**src/rtl/arb_grant_router_if.sv**
```systemverilog
`default_nettype none
`timescale 1ns/1ps
// ============================================================================
//  Module   : arb_grant_router_if
//  Brief    : Grant/data/ACK client bus plus the valid/ready FIFO output channel
//  Revision : 1.0  initial release
// ============================================================================
interface arb_grant_router_if #(
  parameter int DATA_W     = 8,
  parameter int FIFO_DEPTH = 4
);
  localparam int c_CNT_W = $clog2(FIFO_DEPTH) + 1;

  logic [3:0]          GNT;
  logic [3:0]          VALID;
  logic [4*DATA_W-1:0] DIN;
  logic [3:0]          ACK;
  logic [DATA_W-1:0]   dout;
  logic [1:0]          dout_id;
  logic                dout_valid;
  logic                dout_ready;
  logic [c_CNT_W-1:0]  fifo_count;
  logic                gnt_err;

  modport master (
    output GNT, VALID, DIN, dout_ready,
    input  ACK, dout, dout_id, dout_valid, fifo_count, gnt_err
  );

  modport slave (
    input  GNT, VALID, DIN, dout_ready,
    output ACK, dout, dout_id, dout_valid, fifo_count, gnt_err
  );
endinterface
`default_nettype wire

```
**src/rtl/arb_grant_router.sv**
```systemverilog
`default_nettype none
`timescale 1ns/1ps
// ============================================================================
//  Module   : arb_grant_router
//  Brief    : Moves the granted client's word into a tagged FWFT FIFO with ACK
//  Revision : 1.0  initial release
// ============================================================================
module arb_grant_router #(
  parameter int DATA_W     = 8,
  parameter int FIFO_DEPTH = 4
) (
  input  logic               clk,
  input  logic               rst,
  arb_grant_router_if.slave  bus
);
  localparam int c_PTR_W = $clog2(FIFO_DEPTH);
  localparam int c_CNT_W = c_PTR_W + 1;

  logic [DATA_W-1:0]  r_mem_data [FIFO_DEPTH];
  logic [1:0]         r_mem_id   [FIFO_DEPTH];
  logic [c_PTR_W-1:0] r_wr_ptr;
  logic [c_PTR_W-1:0] r_rd_ptr;
  logic [c_CNT_W-1:0] r_count;
  logic               r_gnt_err;

  logic               w_one_hot;
  logic               w_multi;
  logic [1:0]         w_idx;
  logic               w_empty;
  logic               w_full;
  logic               w_pop;
  logic               w_push;
  logic [DATA_W-1:0]  w_din_sel;

  always_comb begin
    w_one_hot = (bus.GNT != 4'd0) && ((bus.GNT & (bus.GNT - 4'd1)) == 4'd0);
    w_multi   = (bus.GNT != 4'd0) && !w_one_hot;
    case (bus.GNT)
      4'b0010: w_idx = 2'd1;
      4'b0100: w_idx = 2'd2;
      4'b1000: w_idx = 2'd3;
      default: w_idx = 2'd0;
    endcase
    w_din_sel = bus.DIN[w_idx*DATA_W +: DATA_W];
    w_empty   = (r_count == '0);
    w_full    = (r_count == c_CNT_W'(FIFO_DEPTH));
    w_pop     = !w_empty && bus.dout_ready;
    // A full FIFO still accepts a word when the head leaves in the same cycle.
    w_push    = !rst && w_one_hot && bus.VALID[w_idx] && (!w_full || w_pop);
  end

  assign bus.ACK        = w_push ? (4'b0001 << w_idx) : 4'b0000;
  assign bus.dout       = w_empty ? '0 : r_mem_data[r_rd_ptr];
  assign bus.dout_id    = w_empty ? 2'd0 : r_mem_id[r_rd_ptr];
  assign bus.dout_valid = !w_empty;
  assign bus.fifo_count = r_count;
  assign bus.gnt_err    = r_gnt_err;

  always_ff @(posedge clk) begin
    if (w_push) begin
      r_mem_data[r_wr_ptr] <= w_din_sel;
      r_mem_id[r_wr_ptr]   <= w_idx;
    end
  end

  always_ff @(posedge clk) begin
    if (rst) begin
      r_wr_ptr  <= '0;
      r_rd_ptr  <= '0;
      r_count   <= '0;
      r_gnt_err <= 1'b0;
    end else begin
      if (w_push) r_wr_ptr <= r_wr_ptr + 1'b1;
      if (w_pop)  r_rd_ptr <= r_rd_ptr + 1'b1;
      case ({w_push, w_pop})
        2'b10:   r_count <= r_count + 1'b1;
        2'b01:   r_count <= r_count - 1'b1;
        default: r_count <= r_count;
      endcase
      if (w_multi) r_gnt_err <= 1'b1;
    end
  end
endmodule
`default_nettype wire

```
**src/flat_wrapper.sv**
```systemverilog
// flat-port wrapper written by rule: the top's interface ports become plain ports
module arb_grant_router_flat 
#(
  parameter int DATA_W     = 8,
  parameter int FIFO_DEPTH = 4
)
  (clk, rst, bus_GNT, bus_VALID, bus_DIN, bus_dout_ready, bus_ACK, bus_dout, bus_dout_id, bus_dout_valid, bus_fifo_count, bus_gnt_err);
  arb_grant_router_if #(.DATA_W(DATA_W), .FIFO_DEPTH(FIFO_DEPTH)) bus_i ();
  input  logic clk;
  input  logic rst;
  input wire logic [$bits(bus_i.GNT)-1:0] bus_GNT;
  input wire logic [$bits(bus_i.VALID)-1:0] bus_VALID;
  input wire logic [$bits(bus_i.DIN)-1:0] bus_DIN;
  input wire logic [$bits(bus_i.dout_ready)-1:0] bus_dout_ready;
  output wire logic [$bits(bus_i.ACK)-1:0] bus_ACK;
  output wire logic [$bits(bus_i.dout)-1:0] bus_dout;
  output wire logic [$bits(bus_i.dout_id)-1:0] bus_dout_id;
  output wire logic [$bits(bus_i.dout_valid)-1:0] bus_dout_valid;
  output wire logic [$bits(bus_i.fifo_count)-1:0] bus_fifo_count;
  output wire logic [$bits(bus_i.gnt_err)-1:0] bus_gnt_err;
  assign bus_i.GNT = bus_GNT;
  assign bus_i.VALID = bus_VALID;
  assign bus_i.DIN = bus_DIN;
  assign bus_i.dout_ready = bus_dout_ready;
  assign bus_ACK = bus_i.ACK;
  assign bus_dout = bus_i.dout;
  assign bus_dout_id = bus_i.dout_id;
  assign bus_dout_valid = bus_i.dout_valid;
  assign bus_fifo_count = bus_i.fifo_count;
  assign bus_gnt_err = bus_i.gnt_err;
  arb_grant_router #(.DATA_W(DATA_W), .FIFO_DEPTH(FIFO_DEPTH)) u_core (.clk(clk), .rst(rst), .bus(bus_i));
endmodule
```
**config.mk**
```make
export PLATFORM = asap7
export DESIGN_NAME = arb_grant_router_flat
export DESIGN_NICKNAME = d
export VERILOG_FILES = /design/src/rtl/arb_grant_router_if.sv /design/src/rtl/arb_grant_router.sv /design/src/flat_wrapper.sv
export SDC_FILE = /design/constraint.sdc
export NUM_CORES = 1
export LEC_CHECK = 0
export ABC_AREA = 1
export BUFFER_PORTS_ARGS = -buffer_cell BUFx2_ASAP7_75t_R
export CAP_MARGIN = 5
export CORE_MARGIN = 1.2
export CORE_UTILIZATION = 55
export CORNER = WC
export DETAILED_ROUTE_END_ITERATION = 10
export GPL_ROUTABILITY_DRIVEN = 0
export GPL_TIMING_DRIVEN = 0
export PLACE_DENSITY = 0.8
export SYNTH_ARGS = -nofsm -noshare
export SYNTH_HDL_FRONTEND = slang
export SYNTH_SLANG_ARGS = --single-unit
```
**constraint.sdc**
```tcl
# times in ps, capacitances in fF
create_clock -name clk -period 550 [get_ports clk]
set_input_delay 82.5 -clock clk [delete_from_list [all_inputs] [get_ports clk]]
set_output_delay 82.5 -clock clk [all_outputs]
set_load 0.5 [all_outputs]
```
Yosys cells after proc, flatten, opt, wreduce, memory -nomap -nowiden

Memory sizes are Yosys's and may differ from the RTL's. A register that Yosys moved wholly into a read port is not among the register bits.
Index checks and enable logic that the tools add are counted.

$add $sub $neg: 5
Magnitude comparators: 1
Equal/unequal tests: 6
Shift-type cells: 2
Multiplexer cells: 13
Bitwise logic cells: 1
Reductions and logical operators: 15

Operators by type and width:

| cell                                                | number |
|---|---|
| indexed part select 32 x 6 -> 8 bit                 | 1 |
| 2-to-1 mux 2 bit                                    | 5 |
| 2-to-1 mux 8 bit                                    | 1 |
| logical AND 1 bit                                   | 6 |
| case mux 2 bit (3 select lines)                     | 1 |
| case mux 3 bit (2 select lines)                     | 1 |
| adder 2 x 1 -> 2 bit, second input constant         | 2 |
| bitwise AND 4 bit                                   | 1 |
| equality test 4 x 2 -> 1 bit, second input constant | 1 |
| equality test 4 x 3 -> 1 bit, second input constant | 1 |
| equality test 4 bit, second input constant          | 1 |
| zero test 1 bit                                     | 4 |
| zero test 4 bit                                     | 1 |
| 2-to-1 mux 4 bit                                    | 1 |
| nonzero test 4 bit                                  | 1 |
| << shifter 1 x 2 -> 4 bit, first input constant     | 1 |
| subtractor 4 x 1 -> 4 bit, second input constant    | 1 |
| adder 3 x 1 -> 3 bit, second input constant         | 1 |
| equality test 3 bit, second input constant          | 1 |
| zero test 3 bit                                     | 1 |
| < comparator 2 x 3 -> 1 bit, second input constant  | 1 |
| 2-to-1 mux 1 bit                                    | 3 |
| subtractor 3 x 1 -> 3 bit, second input constant    | 1 |
| binary-select mux 1 bit (select 2 bit)              | 1 |
| 4 further kinds                                     | 4 |

Bits in registers: 8
RAM bits: 40
Input bits: 43
Output and inout bits: 19
Logic and storage cells: 49
Memories: 2

Memories:

| memory            | words | width | rd ports | clocked after Yosys merged registers in | wr ports | RTL line               | source |
|---|---|---|---|---|---|---|---|
| u_core.r_mem_data | 4     | 8     | 1        | 1                                       | 1        | arb_grant_router.sv:19 | `logic [DATA_W-1:0] r_mem_data [FIFO_DEPTH];` |
| u_core.r_mem_id   | 4     | 2     | 1        | 1                                       | 1        | arb_grant_router.sv:20 | `logic [1:0] r_mem_id [FIFO_DEPTH];` |

Longest topological paths before layout

Gate-level depths: netlist of run 1.

Depth after elaboration: 9
Mapped depth: 10
Depth with buffers taken out: 10

Least setup slack after synthesis of run 1

Ideal clock, no wire load.

Path type: reg-to-output
Start point: reg u_core.r_count[2], in the netlist u_core.bus.fifo_count[2]
End point: out bus_ACK[2]
Data arrival time: 318.1 ps
Required time: 467.5 ps
Setup slack: 149.4 ps
Stages on the path, launching flop included: 8
Path buffers: 0
Cells stage by stage: DFFHQNx1 INVx4 NAND2x1 OAI21x1 AOI21x1 NAND2x2 INVx1 AND4x1

Word-level cells in the longest chain between the ends: 6
Elaborated cells between the ends (all ways): 8
Classes of those cells: 1 x eq/ne; 1 x mux; 6 x reduce/logical

Ends and longest elaborated chain:

| what                     | RTL line               | source |
|---|---|---|
| start: declaration       | arb_grant_router.sv:23 | `logic [c_CNT_W-1:0] r_count;` |
| start signal: assignment | arb_grant_router.sv:76 | `2'b10: r_count <= r_count + 1'b1;` |
| start signal: assignment | arb_grant_router.sv:77 | `2'b01: r_count <= r_count - 1'b1;` |
| start signal: assignment | arb_grant_router.sv:78 | `default: r_count <= r_count;` |
| zero test 3 bit          | arb_grant_router.sv:45 | `w_empty = (r_count == '0);` |
| zero test 1 bit          | arb_grant_router.sv:47 | `w_pop = !w_empty && bus.dout_ready;` |
| logical AND 1 bit        | arb_grant_router.sv:47 |  |
| logical OR 1 bit *       | arb_grant_router.sv:49 | `w_push = !rst && w_one_hot && bus.VALID[w_idx] && (!w_full \|\| w_pop);` |
| logical AND 1 bit *      | arb_grant_router.sv:49 |  |
| 2-to-1 mux 4 bit *       | arb_grant_router.sv:52 | `assign bus.ACK = w_push ? (4'b0001 << w_idx) : 4'b0000;` |
| end: declaration         | flat_wrapper.sv:15     | `output wire logic [$bits(bus_i.ACK)-1:0] bus_ACK;` |

Mark *: on every way between the ends. The rest lies on a longest branch, timed or not.

Final worst setup path of run 1

Same ends and word-level chain as after synthesis.

==> impl_metrics.py, run 1 <==
metrics = {
    "setup_path": {
        "critPathLaunchType": "flip-flop",
        "r2r_cells": 8,
        "path_depth": 8,
        "ff2ff_setup_slack_ps": 130,
        "required_ps": 468,
        "worstPathArrival_ps": 444,
        "crit_path_end_kind": "output port",
        "critPathBufInv": 3,
        "critPathMaxFanout": 7,
        "path_cells": "INVx4, NAND2x1, OAI21x1, AOI21x1, NAND2x2, INVx2, AND4x1, BUFx2",
        "r2r_start": "u_core.bus.fifo_count[2]",
        "crit_type": "flip-flop to output port",
        "cpMaxStageDelayCell": "DFFHQNx1",
        "slowest_delay_ps": 108,
        "crit_family": "flip-flops",
        "r2r-end": "u_core.r_mem_data[3][0]",
    },
    "yosys": {
        "syn_nets": 398,
        "ys_warn_count": 1,
        "yosysUniqueCellTypes": 26,
        "synth-seq-cells": 50,
        "synth_area_per_cell_um2": 0.1197,
        "synth_seq_area_share": 0.3431,
        "netlist_top_cells_area": "DFFHQNx1 34%, AO21x1 11%, OAI21x1 11%",
        "syn_area_um2": 42.50,
        "synth_top_area_share": 0.3431,
        "postSynthCellCount": 355,
        "synth_top_area_cell": "DFFHQNx1",
    },
    "die": {
        "fp.dieH_um": 11.19,
        "core_um2": 75.58,
        "die_w_um": 11.19,
        "num_rows": 32,
        "start_util": 0.5623,
        "io_pins": 62,
        "die_area_um2": 125.2,
    },
    "global_route": {
        "grt_pass1_vias": 2969,
        "track_usage": 0.08186,
        "grt_first_pass_wirelength_mm": 1.322,
        "grt_overflow": 0,
        "grt_max_degree": 16,
    },
    "clock_tree": {
        "holdBufCountCts": 0,
        "cts_tree": "done",
        "root_buffer": "BUFx2",
        "numCtsBuffers": 5,
        "cts.sinks": 50,
        "clockBufferDepth": 2,
        "cts_max_level": 2,
        "path_clk_slew_ps": 69,
        "clk_latency_ps": 85,
    },
    "route": {
        "drc_errors": 0,
        "drtPass1Iterations": 4,
        "vias": 3049,
        "ant_nets": 0,
        "top_layer": "M5",
        "viasPerCell": 6.185,
        "dr_wl_m4_um": 102,
        "drt-initial-drc-count": 37,
        "drt-total-wl_um": 806,
        "wl_m2_um": 288,
        "m3_length_um": 402,
        "routedWlPerCell_um": 1.635,
    },
    "sta": {
        "hold_violations": 0,
        "slew_headroom": 0.6480,
        "period_share": 0.9574,
        "setup_viol": 0,
        "worst_pin_slew_ps": 112.6,
        "fin_setup_tns_ps": 0,
        "rsz0062_at_grt": "false",
        "post-route-min-period_ps": 526.5,
        "max_freq_ghz": 1.899,
        "skew_ps": 8.888,
        "drv_slew": 0,
        "whs_ps": 5.066,
    },
    "power": {
        "p_leak_nw": 616.9,
        "power.switching_mw": 0.1045,
        "power_frac_seq": 0.432,
        "clockPowerShare": 0.154,
        "combPwrFrac": 0.414,
        "internal_power_mw": 0.1954,
        "p_per_area_nw_per_um2": 6005,
        "peakVddDrop_uv": 1736,
        "netSwitchingFraction": 0.3479,
    },
    "min_path": {
        "min_to": "u_core.bus.fifo_count[1]",
        "hold_path_class": "input pin to flip-flop",
        "min-delay-start": "rst",
        "min_path_cells": 2,
    },
    "layout": {
        "layout-drive-gt1-share": 0.3100,
        "fillers": 436,
        "nets": 471,
        "diodes": 0,
        "mostFrequentLayoutCells": "80 x BUFx2, 53 x AO21x1, 50 x DFFHQNx1",
        "area_growth_pct": 17.74,
        "layout_commonest_cell": "BUFx2",
    },
    "placed_design": {
        "dpl.hpwl_um": 644.7,
        "io_buffers": 61,
    },
    "run": {
        "drv_cap": 0,
    },
    "run_status": {
        "status": "finished clean",
    },
}
[worst register-to-register path: stages (launching register included)]
cell and delay (ps):
DFFHQNx1 108, INVx4 21, NAND2x1 23, OAI21x1 20
AOI21x1 46, NAND2x2 37, OR3x2 74, BUFx6f 46
OAI21x1 23
[worst max-delay path by stage]
stage	startpoint	to	slack, ps
global route	u_core.bus.fifo_count[2]	bus_ACK[2]	6
global placement	rst	bus_ACK[2]	82
CTS	u_core.bus.fifo_count[2]	bus_ACK[2]	1
detailed placement	bus_GNT[3]	bus_ACK[0]	83
finish	u_core.bus.fifo_count[2]	bus_ACK[2]	23
floorplan	u_core.bus.fifo_count[2]	bus_ACK[2]	149
[flip-flops by register name (all words and copies together), names as in the netlist, named ones only]
signal / cells
u_core.r_wr_ptr: 2
u_core.r_mem_data: 32
u_core.r_rd_ptr: 2
u_core.bus.gnt_err: 1
u_core.r_mem_id: 8
u_core.bus.fifo_count: 3
[cell type report]
class / count / area [um^2] / area share
multi-input cells: 233 / 23.72 / 0.4741
flip-flops and latches: 50 / 14.58 / 0.2914
inverters: 54 / 2.537 / 0.05070
well taps: 64 / 1.866 / 0.03730
plain buffers: 18 / 1.677 / 0.03351
repair buffers: 66 / 4.811 / 0.09615
clock inverters: 1 / 0.07290 / 0.001457
clock buffers: 7 / 0.7727 / 0.01544
[power groups by stage]
stage | combinational (mW) | clock (mW) | sequential, mW
final | 0.124 | 0.0463 | 0.130
after global routing | 0.132 | 0.0484 | 0.131
after CTS | 0.124 | 0.0464 | 0.130
after detailed placement | 0.122 | 0 | 0.134
after global placement | 0.121 | 0 | 0.134
after floorplan | 0.0958 | 0 | 0.133
[cell families after synthesis]
family | count (synthesis) | share of synthesized area
AOI/OAI and AO/OA | 126 | 0.3160
buffers and inverters | 72 | 0.09880
DFF | 50 | 0.3431
and+or+nand+nor | 107 | 0.2422
[repair_timing]
item | 4_1_cts | 5_1_grt
cloned | 0 | 0
setup buffers | 2 | 3
resized for setup | 0 | 1
pin swaps | 0 | 0
setup endpoints to repair | 2 | 2
[metrics by stage]
stage | power, mW | cells | cell area, um^2 | setup slack (ps) | util
after floorplan | 0.2287 | 355 | 42.50 | 149.4 | -
after global placement | 0.2548 | 480 | 48.81 | 81.50 | 0.6458
after detailed placement | 0.2565 | 480 | 48.81 | 82.61 | 0.6458
after CTS | 0.3004 | 490 | 49.81 | 1.128 | 0.6590
after global routing | 0.3115 | 493 | 50.04 | 5.939 | 0.6620
final | 0.3005 | 493 | 50.04 | 23.45 | 0.6620
[metal layers]
metal	global-route usage	up-vias
M6	0	0
M1	-	1292
M3	0.1724	157
M2	0.1670	1582
M4	0.04134	18
M5	0.01539	0
M7	0	-
[Yosys cell counts (all sizes together)]
library cell  instances
NAND2                57
INV                  54
AO21                 53
DFFHQN               50
OAI21                39
AOI21                22
BUF                  18
AND2                 17
NOR2                 16
OAI22                 8
AND3                  7
OR3                   7
NAND3                 2
OA21                  2
AND4                  1
AO22                  1
AOI211                1
Note: power is estimated with default switching activity, not from simulation.
==> inputs of run 2 (changes only) <==
--- a/config.mk
+++ b/config.mk
@@ -9,12 +9,12 @@
 export BUFFER_PORTS_ARGS = -buffer_cell BUFx2_ASAP7_75t_R
 export CAP_MARGIN = 5
 export CORE_MARGIN = 1.2
-export CORE_UTILIZATION = 55
+export CORE_UTILIZATION = 56
 export CORNER = WC
 export DETAILED_ROUTE_END_ITERATION = 10
 export GPL_ROUTABILITY_DRIVEN = 0
 export GPL_TIMING_DRIVEN = 0
-export PLACE_DENSITY = 0.8
+export PLACE_DENSITY = 0.81
 export SYNTH_ARGS = -nofsm -noshare
 export SYNTH_HDL_FRONTEND = slang
 export SYNTH_SLANG_ARGS = --single-unit
==> run 2 against run 1 <==
Net effect: core utilization rose by 2.6 points; clock power decreased by 6.5%; clock skew fell by 0.72 ps; sequential share of layout area is 0.17 points higher; die area is 1.4% lower; final area is 0.58% lower; highest routed layer unchanged; worst hold slack improved by 1.7 ps; power shrank 1.1%; critical path depth unchanged; largest power group unchanged; via count grew 1.4%; critical path type unchanged; sequential cell count did not move; worst setup slack gained 2.2 ps.
==> impl_metrics.py, run 2 (synthesis gave the netlist of run 1 again) <==
metrics = {
    "placed_design": {
        "io_buffers": 61,
        "place_ws_ps": 77.69,
        "dpl.hpwl_um": 657.7,
    },
    "power": {
        "power.total_mw": 0.2973,
        "clockPowerShare": 0.146,
        "p_per_area_nw_per_um2": 5976,
        "power.switching_mw": 0.1048,
        "combPwrFrac": 0.416,
        "internal_power_mw": 0.1919,
        "p_leak_nw": 612.0,
        "netSwitchingFraction": 0.3526,
        "peakVddDrop_uv": 1803,
        "power_frac_seq": 0.438,
    },
    "sta": {
        "fin_setup_tns_ps": 0,
        "max_freq_ghz": 1.907,
        "period_share": 0.9533,
        "worst_pin_slew_ps": 115.3,
        "post-route-min-period_ps": 524.3,
        "drv_slew": 0,
        "hold_violations": 0,
        "skew_ps": 8.167,
        "setup_ws_ps": 25.68,
        "setup_viol": 0,
        "slew_headroom": 0.6396,
    },
    "layout": {
        "mostFrequentLayoutCells": "79 x BUFx2, 53 x AO21x1, 50 x DFFHQNx1",
        "layout-drive-gt1-share": 0.3068,
        "area_growth_pct": 17.05,
        "largest_reg_flops": 32,
        "layout_commonest_cell": "BUFx2",
        "regMostFlops": "u_core.r_mem_data",
        "post-route-util": 0.6879,
        "diodes": 0,
        "nets": 469,
    },
    "min_path": {
        "min-delay-start": "rst",
        "min_to": "u_core.bus.fifo_count[1]",
        "min_path_cells": 2,
        "hold_path_class": "input pin to flip-flop",
    },
    "global_route": {
        "grt_first_pass_wirelength_mm": 1.368,
        "grt_max_degree": 15,
        "grt_pass1_vias": 2979,
        "track_usage": 0.08594,
        "grt_overflow": 0,
    },
    "route": {
        "viasPerCell": 6.325,
        "drt-initial-drc-count": 63,
        "vias": 3093,
        "drc_errors": 0,
        "ant_nets": 0,
        "routedWlPerCell_um": 1.697,
        "drt-total-wl_um": 830,
        "drtPass1Iterations": 4,
    },
    "run_status": {
        "status": "finished clean",
    },
    "clock_tree": {
        "numCtsBuffers": 5,
        "path_clk_slew_ps": 67,
        "cts.sinks": 50,
        "holdBufCountCts": 0,
        "clk_latency_ps": 85,
        "cts_max_level": 2,
        "root_buffer": "BUFx2",
        "clockBufferDepth": 2,
        "cts_tree": "done",
    },
    "run": {
        "drv_cap": 0,
    },
    "setup_path": {
        "r2r-end": "u_core.r_mem_id[1][1]",
        "crit_path_end_kind": "output port",
        "required_ps": 468,
        "r2r_cells": 9,
        "startpoint": "u_core.bus.fifo_count[2]",
        "worstPathArrival_ps": 442,
        "r2r_start": "u_core.bus.fifo_count[2]",
        "ff2ff_setup_slack_ps": 126,
        "critPathLaunchType": "flip-flop",
        "crit_type": "flip-flop to output port",
        "critPathMaxFanout": 7,
    },
    "die": {
        "io_pins": 62,
        "fp.dieH_um": 11.11,
        "die_area_um2": 123.5,
        "core_um2": 72.32,
        "start_util": 0.5877,
        "die_w_um": 11.11,
        "num_rows": 31,
    },
}
==> run 2: cell type report <==
class                   count  area [um^2]
multi-input cells         233        23.72
inverters                  54        2.537
well taps                  62        1.808
clock buffers               8       0.7582
flip-flops and latches     50        14.58
fillers                   415        22.57
plain buffers              18        1.677
repair buffers             64        4.666
==> run 2: power by group through the flow <==
stage | registers (mW) | logic [mW] | clock network [mW]
final | 0.130 | 0.124 | 0.0433
after global routing | 0.132 | 0.131 | 0.0461
after CTS | 0.130 | 0.124 | 0.0436
after detailed placement | 0.134 | 0.123 | 0
after global placement | 0.134 | 0.121 | 0
after floorplan | 0.133 | 0.0958 | 0
==> run 2: how the worst max path moves through the flow <==
stage / cells after the start / end / slack (ps)
floorplan: 7 / bus_ACK[2] / 149
global placement: 8 / bus_ACK[2] / 83
detailed placement: 10 / bus_ACK[0] / 78
CTS: 8 / bus_ACK[2] / 2
global route: 8 / bus_ACK[2] / -0.07
finish: 8 / bus_ACK[2] / 26
==> run 2: per-layer routing <==
layer	global-route usage	wire, um
M4	0.03529	84
M2	0.1941	333
M3	0.1670	391
M6	0	0
M5	0.02166	20
M7	0	0
==> run 2: worst max-delay path: stages, from the launching register on <==
cell and delay (ps):
DFFHQNx1 109, INVx4 21, NAND2x1 23, OAI21x1 20, AOI21x1 45, NAND2x2 35
INVx2 28, AND4x1 45, BUFx2 28
==> run 2: timing repair <==
| item | 4_1_cts | 5_1_grt |
|---|---|---|
| endpoints found under the setup margin | 2 | 2 |
| cloned | 0 | 0 |
| gates resized for setup | 0 | 1 |
| setup buffers | 1 | 2 |
==> run 2: stage by stage <==
step	cells	area, um^2	hold WS (ps)
5_1_grt	489	49.75	0.3136
2_1_floorplan	355	42.50	74.05
4_1_cts	487	49.59	6.156
3_3_place_gp	478	48.76	76.39
6_report	489	49.75	6.738
3_5_place_dp	478	48.76	78.59
